<file path="src/rtl/sipo_deser_pkg.sv">
`default_nettype none
// ============================================================================
// Module      : sipo_deser_pkg
// Description : Shared types and elaboration helpers for the SIPO deserialiser.
// Revision    : 1.0 - initial release
// ============================================================================
package sipo_deser_pkg;

    typedef enum logic [0:0] {
        FILL  = 1'b0,
        STALL = 1'b1
    } deser_state_e;

    function automatic int calc_beats(input int data_bw, input int lanes);
        return (lanes > 0) ? (data_bw / lanes) : 1;
    endfunction

    function automatic int calc_cnt_bw(input int beats);
        return (beats > 1) ? $clog2(beats) : 1;
    endfunction

    // Bit positions left unfilled when a word is closed after rcvd beats.
    function automatic int calc_pad_bits(input int beats, input int lanes, input int rcvd);
        return (beats - rcvd) * lanes;
    endfunction

endpackage : sipo_deser_pkg
`default_nettype wire

</file>
<file path="src/rtl/sipo_out_buf.sv">
`default_nettype none
// ============================================================================
// Module      : sipo_out_buf
// Description : One-entry valid/ready holding register with full-rate drain.
// Revision    : 1.0 - initial release
// ============================================================================
module sipo_out_buf #(
    parameter int WIDTH = 8
) (
    input  logic             clk_i,
    input  logic             reset_n_i,
    input  logic             in_valid_i,
    input  logic [WIDTH-1:0] in_data_i,
    output logic             in_ready_o,
    output logic [WIDTH-1:0] out_data_o,
    output logic             out_valid_o,
    input  logic             out_ready_i
);

    logic [WIDTH-1:0] r_data;
    logic             r_valid;

    // Refill allowed in the same cycle the current entry is drained.
    assign in_ready_o  = !r_valid || out_ready_i;
    assign out_data_o  = r_data;
    assign out_valid_o = r_valid;

    always_ff @(posedge clk_i or negedge reset_n_i) begin
        if (!reset_n_i) begin
            r_data  <= '0;
            r_valid <= 1'b0;
        end else if (in_valid_i && in_ready_o) begin
            r_data  <= in_data_i;
            r_valid <= 1'b1;
        end else if (out_ready_i) begin
            r_valid <= 1'b0;
        end
    end

endmodule : sipo_out_buf
`default_nettype wire

</file>
<file path="src/rtl/sipo_deser.sv">
`default_nettype none
// ============================================================================
// Module      : sipo_deser
// Description : LANES-wide serial-in / DATA_BW-wide parallel-out deserialiser
//               with one-word output holding register and overrun flag.
//               SIPO_DESER_FLUSH_EN adds flush_i / dout_cnt_o (partial words).
// Revision    : 1.0 - initial release
// ============================================================================
module sipo_deser
    import sipo_deser_pkg::*;
#(
    parameter int DATA_BW   = 8,
    parameter int LANES     = 1,
    parameter int MSB_FIRST = 0
) (
    input  logic                             clk_i,
    input  logic                             reset_n_i,
    input  logic [LANES-1:0]                 serial_data_i,
    input  logic                             wr_en_i,
    output logic                             serial_ready_o,
`ifdef SIPO_DESER_FLUSH_EN
    input  logic                             flush_i,
    output logic [$clog2(DATA_BW/LANES):0]   dout_cnt_o,
`endif
    output logic [DATA_BW-1:0]               dout_bus_o,
    output logic                             dout_valid_o,
    input  logic                             dout_ready_i,
    output logic                             overrun_o
);

    localparam int c_BEATS  = calc_beats(DATA_BW, LANES);
    localparam int c_CNT_BW = calc_cnt_bw(c_BEATS);
    localparam logic [c_CNT_BW-1:0] c_LAST_CNT = c_CNT_BW'(c_BEATS - 1);

    generate
        if ((LANES < 1) || (LANES > DATA_BW) || ((DATA_BW % LANES) != 0)) begin : g_bad_params
            $error("sipo_deser: DATA_BW must be a positive multiple of LANES");
        end
    endgenerate

    deser_state_e        r_state;
    deser_state_e        w_state_nxt;
    logic [c_CNT_BW-1:0] r_cnt;
    logic [DATA_BW-1:0]  r_sr;
    logic [DATA_BW-1:0]  w_sr_shifted;
    logic [DATA_BW-1:0]  w_word;
    logic                r_overrun;
    logic                w_take;
    logic                w_last;
    logic                w_word_done;
    logic                w_push_valid;
    logic                w_buf_ready;

    assign serial_ready_o = (r_state == FILL);
    assign overrun_o      = r_overrun;
    assign w_take         = wr_en_i && serial_ready_o;
    assign w_last         = w_take && (r_cnt == c_LAST_CNT);

    generate
        if (LANES == DATA_BW) begin : g_full_beat
            assign w_sr_shifted = serial_data_i;
        end else if (MSB_FIRST != 0) begin : g_msb_first
            assign w_sr_shifted = {r_sr[DATA_BW-LANES-1:0], serial_data_i};
        end else begin : g_lsb_first
            assign w_sr_shifted = {serial_data_i, r_sr[DATA_BW-1:LANES]};
        end
    endgenerate

`ifdef SIPO_DESER_FLUSH_EN
    localparam int c_OCNT_BW = $clog2(c_BEATS) + 1;
    localparam int c_BUF_W   = DATA_BW + c_OCNT_BW;

    logic [c_OCNT_BW-1:0] w_rcvd;
    logic [c_OCNT_BW-1:0] r_sr_cnt;
    logic [DATA_BW-1:0]   w_cur;
    logic                 w_flush;
    int                   w_pad;

    assign w_rcvd      = c_OCNT_BW'(r_cnt) + c_OCNT_BW'(w_take);
    assign w_cur       = w_take ? w_sr_shifted : r_sr;
    assign w_flush     = flush_i && (r_state == FILL) && ((r_cnt != '0) || w_take);
    assign w_word_done = w_last || w_flush;

    // Shifting the unreceived beats in as zeros also pushes stale bits out.
    always_comb begin
        w_pad  = calc_pad_bits(c_BEATS, LANES, int'(w_rcvd));
        w_word = w_cur;
        if (MSB_FIRST != 0) begin
            w_word = w_cur << w_pad;
        end else begin
            w_word = w_cur >> w_pad;
        end
    end

    always_ff @(posedge clk_i or negedge reset_n_i) begin
        if (!reset_n_i) begin
            r_sr_cnt <= '0;
        end else if (w_word_done) begin
            r_sr_cnt <= w_rcvd;
        end
    end

    logic [c_BUF_W-1:0] w_push_data;
    logic [c_BUF_W-1:0] w_buf_q;

    assign w_push_data = (r_state == STALL) ? {r_sr_cnt, r_sr} : {w_rcvd, w_word};
    assign dout_bus_o  = w_buf_q[DATA_BW-1:0];
    assign dout_cnt_o  = w_buf_q[c_BUF_W-1:DATA_BW];
`else
    localparam int c_BUF_W = DATA_BW;

    logic [c_BUF_W-1:0] w_push_data;
    logic [c_BUF_W-1:0] w_buf_q;

    assign w_word_done = w_last;
    assign w_word      = w_sr_shifted;
    assign w_push_data = (r_state == STALL) ? r_sr : w_word;
    assign dout_bus_o  = w_buf_q;
`endif

    always_comb begin
        w_state_nxt  = r_state;
        w_push_valid = 1'b0;
        unique case (r_state)
            FILL: begin
                w_push_valid = w_word_done;
                if (w_word_done && !w_buf_ready) begin
                    w_state_nxt = STALL;
                end
            end
            STALL: begin
                w_push_valid = 1'b1;
                if (w_buf_ready) begin
                    w_state_nxt = FILL;
                end
            end
            default: w_state_nxt = FILL;
        endcase
    end

    // A completed word that cannot move on stays parked in r_sr (STALL).
    always_ff @(posedge clk_i or negedge reset_n_i) begin
        if (!reset_n_i) begin
            r_state   <= FILL;
            r_cnt     <= '0;
            r_sr      <= '0;
            r_overrun <= 1'b0;
        end else begin
            r_state <= w_state_nxt;
            if (w_word_done) begin
                r_cnt <= '0;
                r_sr  <= w_word;
            end else if (w_take) begin
                r_cnt <= r_cnt + 1'b1;
                r_sr  <= w_sr_shifted;
            end
            if (wr_en_i && !serial_ready_o) begin
                r_overrun <= 1'b1;
            end
        end
    end

    sipo_out_buf #(
        .WIDTH (c_BUF_W)
    ) u_out_buf (
        .clk_i       (clk_i),
        .reset_n_i   (reset_n_i),
        .in_valid_i  (w_push_valid),
        .in_data_i   (w_push_data),
        .in_ready_o  (w_buf_ready),
        .out_data_o  (w_buf_q),
        .out_valid_o (dout_valid_o),
        .out_ready_i (dout_ready_i)
    );

endmodule : sipo_deser
`default_nettype wire

</file>
<file path="config.mk">
export PLATFORM = asap7
export DESIGN_NAME = sipo_deser
export DESIGN_NICKNAME = d
export VERILOG_FILES = /design/src/rtl/sipo_deser_pkg.sv /design/src/rtl/sipo_out_buf.sv /design/src/rtl/sipo_deser.sv
export SDC_FILE = /design/constraint.sdc
export NUM_CORES = 1
export LEC_CHECK = 0
export BUFFER_PORTS_ARGS = -buffer_cell BUFx2_ASAP7_75t_R
export CAP_MARGIN = 5
export CORE_MARGIN = 1
export CORE_UTILIZATION = 60
export CORNER = TC
export DETAILED_ROUTE_END_ITERATION = 12
export GPL_TIMING_DRIVEN = 0
export PLACE_DENSITY_LB_ADDON = 0.15
export REMOVE_ABC_BUFFERS = 1
export SYNTH_ARGS = -nofsm -noshare
export SYNTH_HDL_FRONTEND = slang
export SYNTH_SLANG_ARGS = --single-unit
</file>
<file path="constraint.sdc">
# times in ps, capacitances in fF
create_clock -name clk_i -period 596 [get_ports clk_i]
set_clock_uncertainty 20 [all_clocks]
set_input_delay 119.2 -clock clk_i [delete_from_list [all_inputs] [get_ports clk_i]]
set_output_delay 119.2 -clock clk_i [all_outputs]
set_load 0.5 [all_outputs]
</file>
==> results of run 1 <==
cell usage in the layout (no fill, tap or decap):
master | Yosys | layout
AND3x1 | 1 | 1
AND2x2 | 2 | 2
INVx1 | 17 | 17
OR3x1 | 1 | 1
BUFx2 | 0 | 18
AO31x2 | 1 | 1
AO21x1 | 1 | 1
TIEHIx1 | 1 | 22
OA211x2 | 8 | 8
NOR2x1 | 2 | 2
AO22x2 | 7 | 7
OR2x2 | 2 | 2
NAND2x1 | 15 | 15
AOI22x1 | 1 | 1
OA21x2 | 7 | 7
OAI21x1 | 1 | 1
NAND2x2 | 2 | 2
XNOR2x1 | 1 | 1
DFFASRHQNx1 | 22 | 22
XOR2x1 | 1 | 1
INVx3 | 1 | 1
AOI21x1 | 1 | 1
synthesized netlist by cell type, types with 2 or more instances:
master	number
BUFx6f	2
BUFx12f	2
OA211x2	8
AND2x2	2
NAND2x2	2
INVx1	17
OA21x2	7
AO22x2	7
NAND2x1	15
OR2x2	2
NOR2x1	2
DFFASRHQNx1	22
worst register-to-register path, stage by stage (launching register included):
cell and delay (ps):
DFFASRHQNx1 129, NAND2x2 87, OR3x1 46, XNOR2x1 23
path summary, 6_finish.rpt:
path	start	to	slack [ps]	depth (start not counted)
max	r_state$_DFF_PN0_	serial_ready_o	231	1
min	u_out_buf.out_data_o[7]$_DFFE_PN0P_	u_out_buf.out_data_o[7]$_DFFE_PN0P_	36	1
max reg2reg	r_state$_DFF_PN0_	r_cnt[2]$_DFFE_PN0P_	275	3
min reg2reg	u_out_buf.out_data_o[7]$_DFFE_PN0P_	u_out_buf.out_data_o[7]$_DFFE_PN0P_	36	1
max in group asynchronous	reset_n_i	r_sr[5]$_DFFE_PN0P_	472	1
min in group asynchronous	reset_n_i	overrun_o$_DFFE_PN0P_	58	1
per-layer routing:
layer | track usage [%] | vias to the layer above | wire length (microns)
M1 | - | 365 | -
M3 | 11.9 | 48 | 115
M7 | 0 | - | 0
M5 | 2.20 | 0 | 6
M2 | 13.6 | 544 | 91
M6 | 0 | 0 | 0
M4 | 1.99 | 12 | 17
power groups by stage:
stage,clock (uW),combinational (uW),sequential [uW]
2_1_floorplan,0,45.5,74.3
3_3_place_gp,0,60.0,75.1
3_5_place_dp,0,60.8,75.6
4_1_cts,17.9,61.2,74.1
5_1_grt,19.0,63.8,74.9
6_report,17.8,60.7,73.9
flip-flops by register name, summed over array words and instances (netlist names):
| name | flops |
|---|---|
| u_out_buf.out_data_o | 8 |
| overrun_o | 1 |
| r_cnt | 3 |
| u_out_buf.out_valid_o | 1 |
| r_sr | 8 |
| r_state | 1 |
cell type report:
| cell class | instances | area share [%] |
|---|---|---|
| timing repair buffer | 15 | 5.91 |
| clock buffer | 3 | 1.18 |
| inverter | 18 | 4.41 |
| tap | 36 | 5.67 |
| multi-input combinational | 54 | 32.5 |
| tie | 22 | 5.20 |
| sequential | 22 | 45.1 |
cell families (layout without fill, tap and decap cells):
| logic type | Yosys count | count (layout) | synth area share, % |
|---|---|---|---|
| AO/OA/AOI/OAI | 27 | 27 | 21.0 |
| XOR/XNOR | 2 | 2 | 2.18 |
| buffers and inverters | 22 | 36 | 10.2 |
| flip-flops | 22 | 22 | 52.0 |
| other | 1 | 22 | 0.273 |
| AND/OR/NAND/NOR | 25 | 25 | 14.4 |
through the flow:
stage                     hold WS, ps  setup slack, ps  std cells
after floorplan                  35.2              303        116
after global placement           37.1              283        167
after detailed placement         37.3              280        167
after CTS                        35.7              230        170
after global routing             37.4              222        170
final                            35.7              231        170
==> run summary, run 1 <==
Status = finished, final reports clean
Worst Path Max Fanout = 18
Netlist Area Pre-Place = 16.0 sq um
Relative slew slack = 47.8%
Max-cap violation count = 0
Total track usage = 6.04%
CP delay by family, top = flip-flops
Post-cts repair resize count = 0
Cells after synthesis = 99
ANT cells = 0
Crit-path slowest cell = DFFASRHQNx1
Post-synth top flop = DFFASRHQNx1
Nets = 141
Tcrit/Tclk final = 61.3%
Minimum clock period = 365 ps
WP data arrival = 226 ps
Core Area = 24.9 sq um
CP Launch Type = flop
DR vias = 969
Die Area = 51.4 sq um
CP Cell Sequence = BUFx2
Number of port buffers = 15
Clk Latency, worst-skew pair = 48 ps
Clk slew on worst S/H paths = 35 ps
Remaining Overflow, GRT = 0
Vias in the first global route = 889
CTS Buffer Depth = 2
Sw Pwr = 49.1 uW
Synthesis warning total = 1
Top cells by area, synth = DFFASRHQNx1 52%, NAND2x1 8.2%, AO22x2 6.4%
WP buf/inv = 1
Post-DRT Antenna Nets = 0
Routed wire per std cell = 1.35 microns
Unique cell type count in the Yosys netlist = 23
Drt total wl = 230 microns
Vias per cell = 5.70
Max Slew Vio Count = 0
Slew @ Worst Pin = 167 ps
RSZ-0062 raised after global routing = false
Worst-case vdd ir drop = 0.00345 V
Switch share = 32.2%
Seq/Total Area, Yosys = 52.0%
Design area = 18.5 sq um
Largest net degree at the start of global routing = 23
WP data required = 457 ps
Share of layout cells above drive strength 1 = 35.8%
Placed Area = 18.3 sq um
Achievable Freq = 2740 MHz
Leading area contributor after synthesis = DFFASRHQNx1
DRC = 0
I/O pins = 16
Area occupied by multi-input gates = 6.02 sq um
# fillers = 132
First-pass GRT wire length = 390 microns
Final TNS setup = 0 ps
P&R area growth vs syn = 15.4%
DP HPWL = 166 microns
Starting Density = 64.3%
Setup Fix Bufs, Post-CTS = 0
Slowest cell delay on critical path = 134 ps
Clk pwr share = 11.7%
First drt pass iteration count = 2
Register Area = 8.34 sq um
TritonCTS Buffers = 3
Lkg Pwr = 0.0110 uW
Post-CTS Hold Buffers = 0
WS Path Type = reg -> out
Num rows = 18
Setup crit end kind = output pin
DR iter-0 viols = 15
Type of the most critical hold path = reg -> reg
Clk root buf = BUFx2
Core Util, Final = 74.2%
FFs w/ async S/R, synth = 100%
Sequential share of power = 48.5%
Internal Pwr Total = 103 uW
Post-synth top area share = 52.0%
Die Wd = 7.17 microns
Clk sinks = 22
Die Height = 7.17 microns
Gate power share = 39.8%
Power Density = 8240 mW/mm^2
Power consumption = 152 uW
Routability congestion estimate = 0.481
CTS tree = done
Fin. Hold Viols = 0
H-tree depth = 1
Syn_area_per_cell = 0.162 sq um
Yosys reg bits = 22
Final setup viols = 0
Note: power is estimated with default switching activity, not from simulation.
==> run 2: changes to the inputs <==
- ABC_AREA: unset -> 1
- CORE_UTILIZATION: 60 -> 58
- clock period: 596 -> 350 ps (I/O delays scaled with it)
==> run 2 against run 1 <==
Core utilization down 4.5 points. Die area up 13%. Synthesized cell count up 18%. Largest cell class unchanged. Largest power group is now combinational cells.
==> run summary, run 2 <==
Status = finished, final reports clean (unchanged)
Worst reg2reg path endpoint = u_out_buf.out_data_o[3]$_DFFE_PN0P_ (was r_cnt[2]$_DFFE_PN0P_)
Routed wire per std cell = 1.20 microns (was 1.35 microns)
DR iter-0 viols = 10 (was 15)
DRC = 0 (unchanged)
Worst-case vdd ir drop = 0.00775 V (was 0.00345 V)
Synthesis warning total = 1 (unchanged)
Core Area = 30.0 sq um (was 24.9 sq um)
CTS tree = done (unchanged)
Clk pwr share = 11.0% (was 11.7%)
Drt total wl = 231 microns (was 230 microns)
First drt pass iteration count = 2 (unchanged)
WP data required = 376 ps (was 457 ps)
Synth top cells by count = 22 x DFFASRHQNx1, 15 x INVx1, 14 x AO21x1, 13 x NOR2x1, 11 x NAND2x2 (was 22 x DFFASRHQNx1, 17 x INVx1, 15 x NAND2x1, 8 x OA211x2)
Post-DRT Antenna Nets = 0 (unchanged)
FFs w/ async S/R, synth = 100% (unchanged)
Clk sinks = 22 (unchanged)
RSZ-0062 raised after global routing = false (unchanged)
Number of port buffers = 15 (unchanged)
Power Density = 12900 mW/mm^2 (was 8240 mW/mm^2)
Switch share = 40.0% (was 32.2%)
Final TNS setup = 0 ps (unchanged)
Simple-gate area share of the yosys netlist = 27.2% (was 14.4%)
Vias per cell = 5.22 (was 5.70)
Seq/Total Area, Yosys = 45.3% (was 52.0%)
Clk root buf = BUFx2 (unchanged)
Clk slew on worst S/H paths = 35 ps (about the same)
Max-cap violation count = 0 (unchanged)
Placed Cells incl. Taps = 188 (was 167)
Fin. Hold Viols = 0 (unchanged)
Clk Latency, worst-skew pair = 48 ps (about the same)
H-tree depth = 1 (unchanged)
Area occupied by multi-input gates = 8.15 sq um (was 6.02 sq um)
Vias in the first global route = 993 (was 889)
Design area = 21.0 sq um (was 18.5 sq um)
Syn_area_per_cell = 0.157 sq um (was 0.162 sq um)
Max Slew Vio Count = 0 (unchanged)
Minimum clock period = 331 ps
Total track usage = 5.47% (was 6.04%)
M4 WL post-DR = 15 microns (was 17 microns)
FF-to-FF Start = r_state$_DFF_PN0_ (unchanged)
FF-to-FF setup slack = 19 ps (was 275 ps)
Netlist Area Pre-Place = 18.4 sq um (was 16.0 sq um)
# fillers = 157 (was 132)
TritonCTS Buffers = 3 (unchanged)
Die Area = 58.2 sq um (was 51.4 sq um)
Yosys reg bits = 22 (unchanged)
Post-synthesis compound-gate area fraction = 15.3% (was 21.0%)
Placed Area = 20.6 sq um (was 18.3 sq um)
WS Path Type = reg -> reg (was reg -> out)
Final setup viols = 0 (unchanged)
M3 Wirelength = 119 microns (was 115 microns)
Post-synthesis adder-cell area fraction = 0% (unchanged)
Slew @ Worst Pin = 153 ps (was 167 ps)
I/O pins = 16 (unchanged)
WP data arrival = 357 ps (was 226 ps)
M2 wire length = 83 microns (was 91 microns)
CP Launch Type = flop (unchanged)
Top cells by area, synth = DFFASRHQNx1 45%, NAND2x2 8.7%, NAND3x1 7.0% (was DFFASRHQNx1 52%, NAND2x1 8.2%, AO22x2 6.4%)
Worst Path Max Fanout = 12 (was 18)
Die Wd = 7.63 microns (was 7.17 microns)
Largest net degree at the start of global routing = 23 (unchanged)
Sequential share of power = 44.1% (was 48.5%)
Die Height = 7.63 microns (was 7.17 microns)
Power consumption = 270 uW (was 152 uW)
Nets = 159 (was 141)
Internal Pwr Total = 162 uW (was 103 uW)
Relative slew slack = 52.0% (was 47.8%)
Post-synth top area share = 45.3% (was 52.0%)
Unique cell type count in the Yosys netlist = 21 (was 23)
CTS Buffer Depth = 2 (unchanged)
Cells after synthesis = 117 (was 99)
ANT cells = 0 (unchanged)
Starting Density = 61.3% (was 64.3%)
Fin cells = 192 (was 170)
First-pass GRT wire length = 405 microns (was 390 microns)
Achievable Freq = 3020 MHz
R2R cell count = 4 (was 3)
Gate power share = 44.8% (was 39.8%)
Count leader, synth = DFFASRHQNx1 (unchanged)
Sw Pwr = 108 uW (was 49.1 uW)
Leading area contributor after synthesis = DFFASRHQNx1 (unchanged)
Most frequent cells in the layout = 22 x DFFASRHQNx1, 22 x TIEHIx1, 18 x BUFx2 (unchanged)
Setup crit end kind = flop (was output pin)
Type of the most critical hold path = in -> async (was reg -> reg)
Post-synth top flop = DFFASRHQNx1 (unchanged)
Remaining Overflow, GRT = 0 (unchanged)
Core Util, Final = 69.8% (was 74.2%)
Register Area = 8.34 sq um (unchanged)
Largest family of logic cells by synthesized area = simple AND/OR/NAND/NOR gates (was compound AO/OA/AOI/OAI gates)
Share of layout cells above drive strength 1 = 26.3% (was 35.8%)
Routability congestion estimate = 0.463 (was 0.481)
Num rows = 20 (was 18)
P&R area growth vs syn = 13.9% (was 15.4%)
Tcrit/Tclk final = 94.6%
Xor-xnor portion of the synthesized cell area = 1.82% (was 2.18%)
DP HPWL = 177 microns (was 166 microns)
Lkg Pwr = 0.0126 uW (was 0.0110 uW)
DR vias = 1003 (was 969)
run 2: cell count changes in the layout (fill, tap and decap cells not counted), moves of 4 or more:
cell / change
OAI21x1: +9
NAND3x1: +8
NAND2x1: -11
OA211x2: -8
OA21x2: -4
NOR2x1: +11
NAND2x2: +9
AO22x2: -7
AO21x1: +13
run 2: logic make-up (layout without fill, tap and decap cells):
family / Yosys count / after routing
buffers and inverters: 23 / 37
AOI/OAI and AO/OA: 28 / 28
other: 1 / 22
DFF: 22 / 22
xor gates and xnor gates: 2 / 2
and+or+nand+nor: 41 / 41
run 2: per-layer routing:
layer,track usage (%),up-vias,share of wire (%)
M1,-,412,-
M2,10.3,545,36
M3,11.5,33,52
M4,1.70,13,6.5
M5,3.32,0,5.2
M6,0,0,0
M7,0,-,0
run 2: worst max path at each step:
stage | depth (start not counted) | slack (ps) | to | start
after floorplan | 4 | 17 | u_out_buf.out_data_o[0]$_DFFE_PN0P_ | r_state$_DFF_PN0_
after global placement | 4 | -8 | u_out_buf.out_data_o[2]$_DFFE_PN0P_ | r_state$_DFF_PN0_
after detailed placement | 4 | -12 | u_out_buf.out_data_o[3]$_DFFE_PN0P_ | r_state$_DFF_PN0_
after CTS | 4 | 17 | u_out_buf.out_data_o[5]$_DFFE_PN0P_ | r_state$_DFF_PN0_
after global routing | 4 | 7 | u_out_buf.out_data_o[5]$_DFFE_PN0P_ | r_state$_DFF_PN0_
final | 4 | 19 | u_out_buf.out_data_o[3]$_DFFE_PN0P_ | r_state$_DFF_PN0_
run 2: layout make-up:
class | instances | share of cell area (%)
clock buffer | 3 | 1.04
inverter | 18 | 4.31
multi-input combinational | 71 | 38.9
sequential | 22 | 39.8
tap | 40 | 5.57
tie | 22 | 4.59
timing repair buffer | 16 | 5.78
run 2: worst max-delay path: stages (launching register included):
cell         delay (ps)
DFFASRHQNx1         123
NAND2x2              72
OAI21x1              55
NAND3x1              42
NAND2x2              12
run 2: what timing repair did:
action,in CTS,in global routing
endpoints found under the setup margin,8,0
hold buffers,0,0
endpoints found under the hold margin,0,0
setup buffers,1,0
resized for setup,0,0
run 2: metrics by stage:
stage          hold slack (ps)  worst slack [ps]
2_1_floorplan             28.8              16.7
3_3_place_gp              47.3             -7.93
3_5_place_dp              47.8             -12.2
4_1_cts                   9.22              17.4
5_1_grt                   7.63              6.99
6_report                  8.62              18.9
run 2: power groups by stage:
stage	Combinational [uW]	Sequential, uW	Clock, uW
5_1_grt	128	121	33.3
3_5_place_dp	123	122	0
3_3_place_gp	121	122	0
6_report	121	119	29.8
4_1_cts	123	120	30.9
2_1_floorplan	97.2	121	0
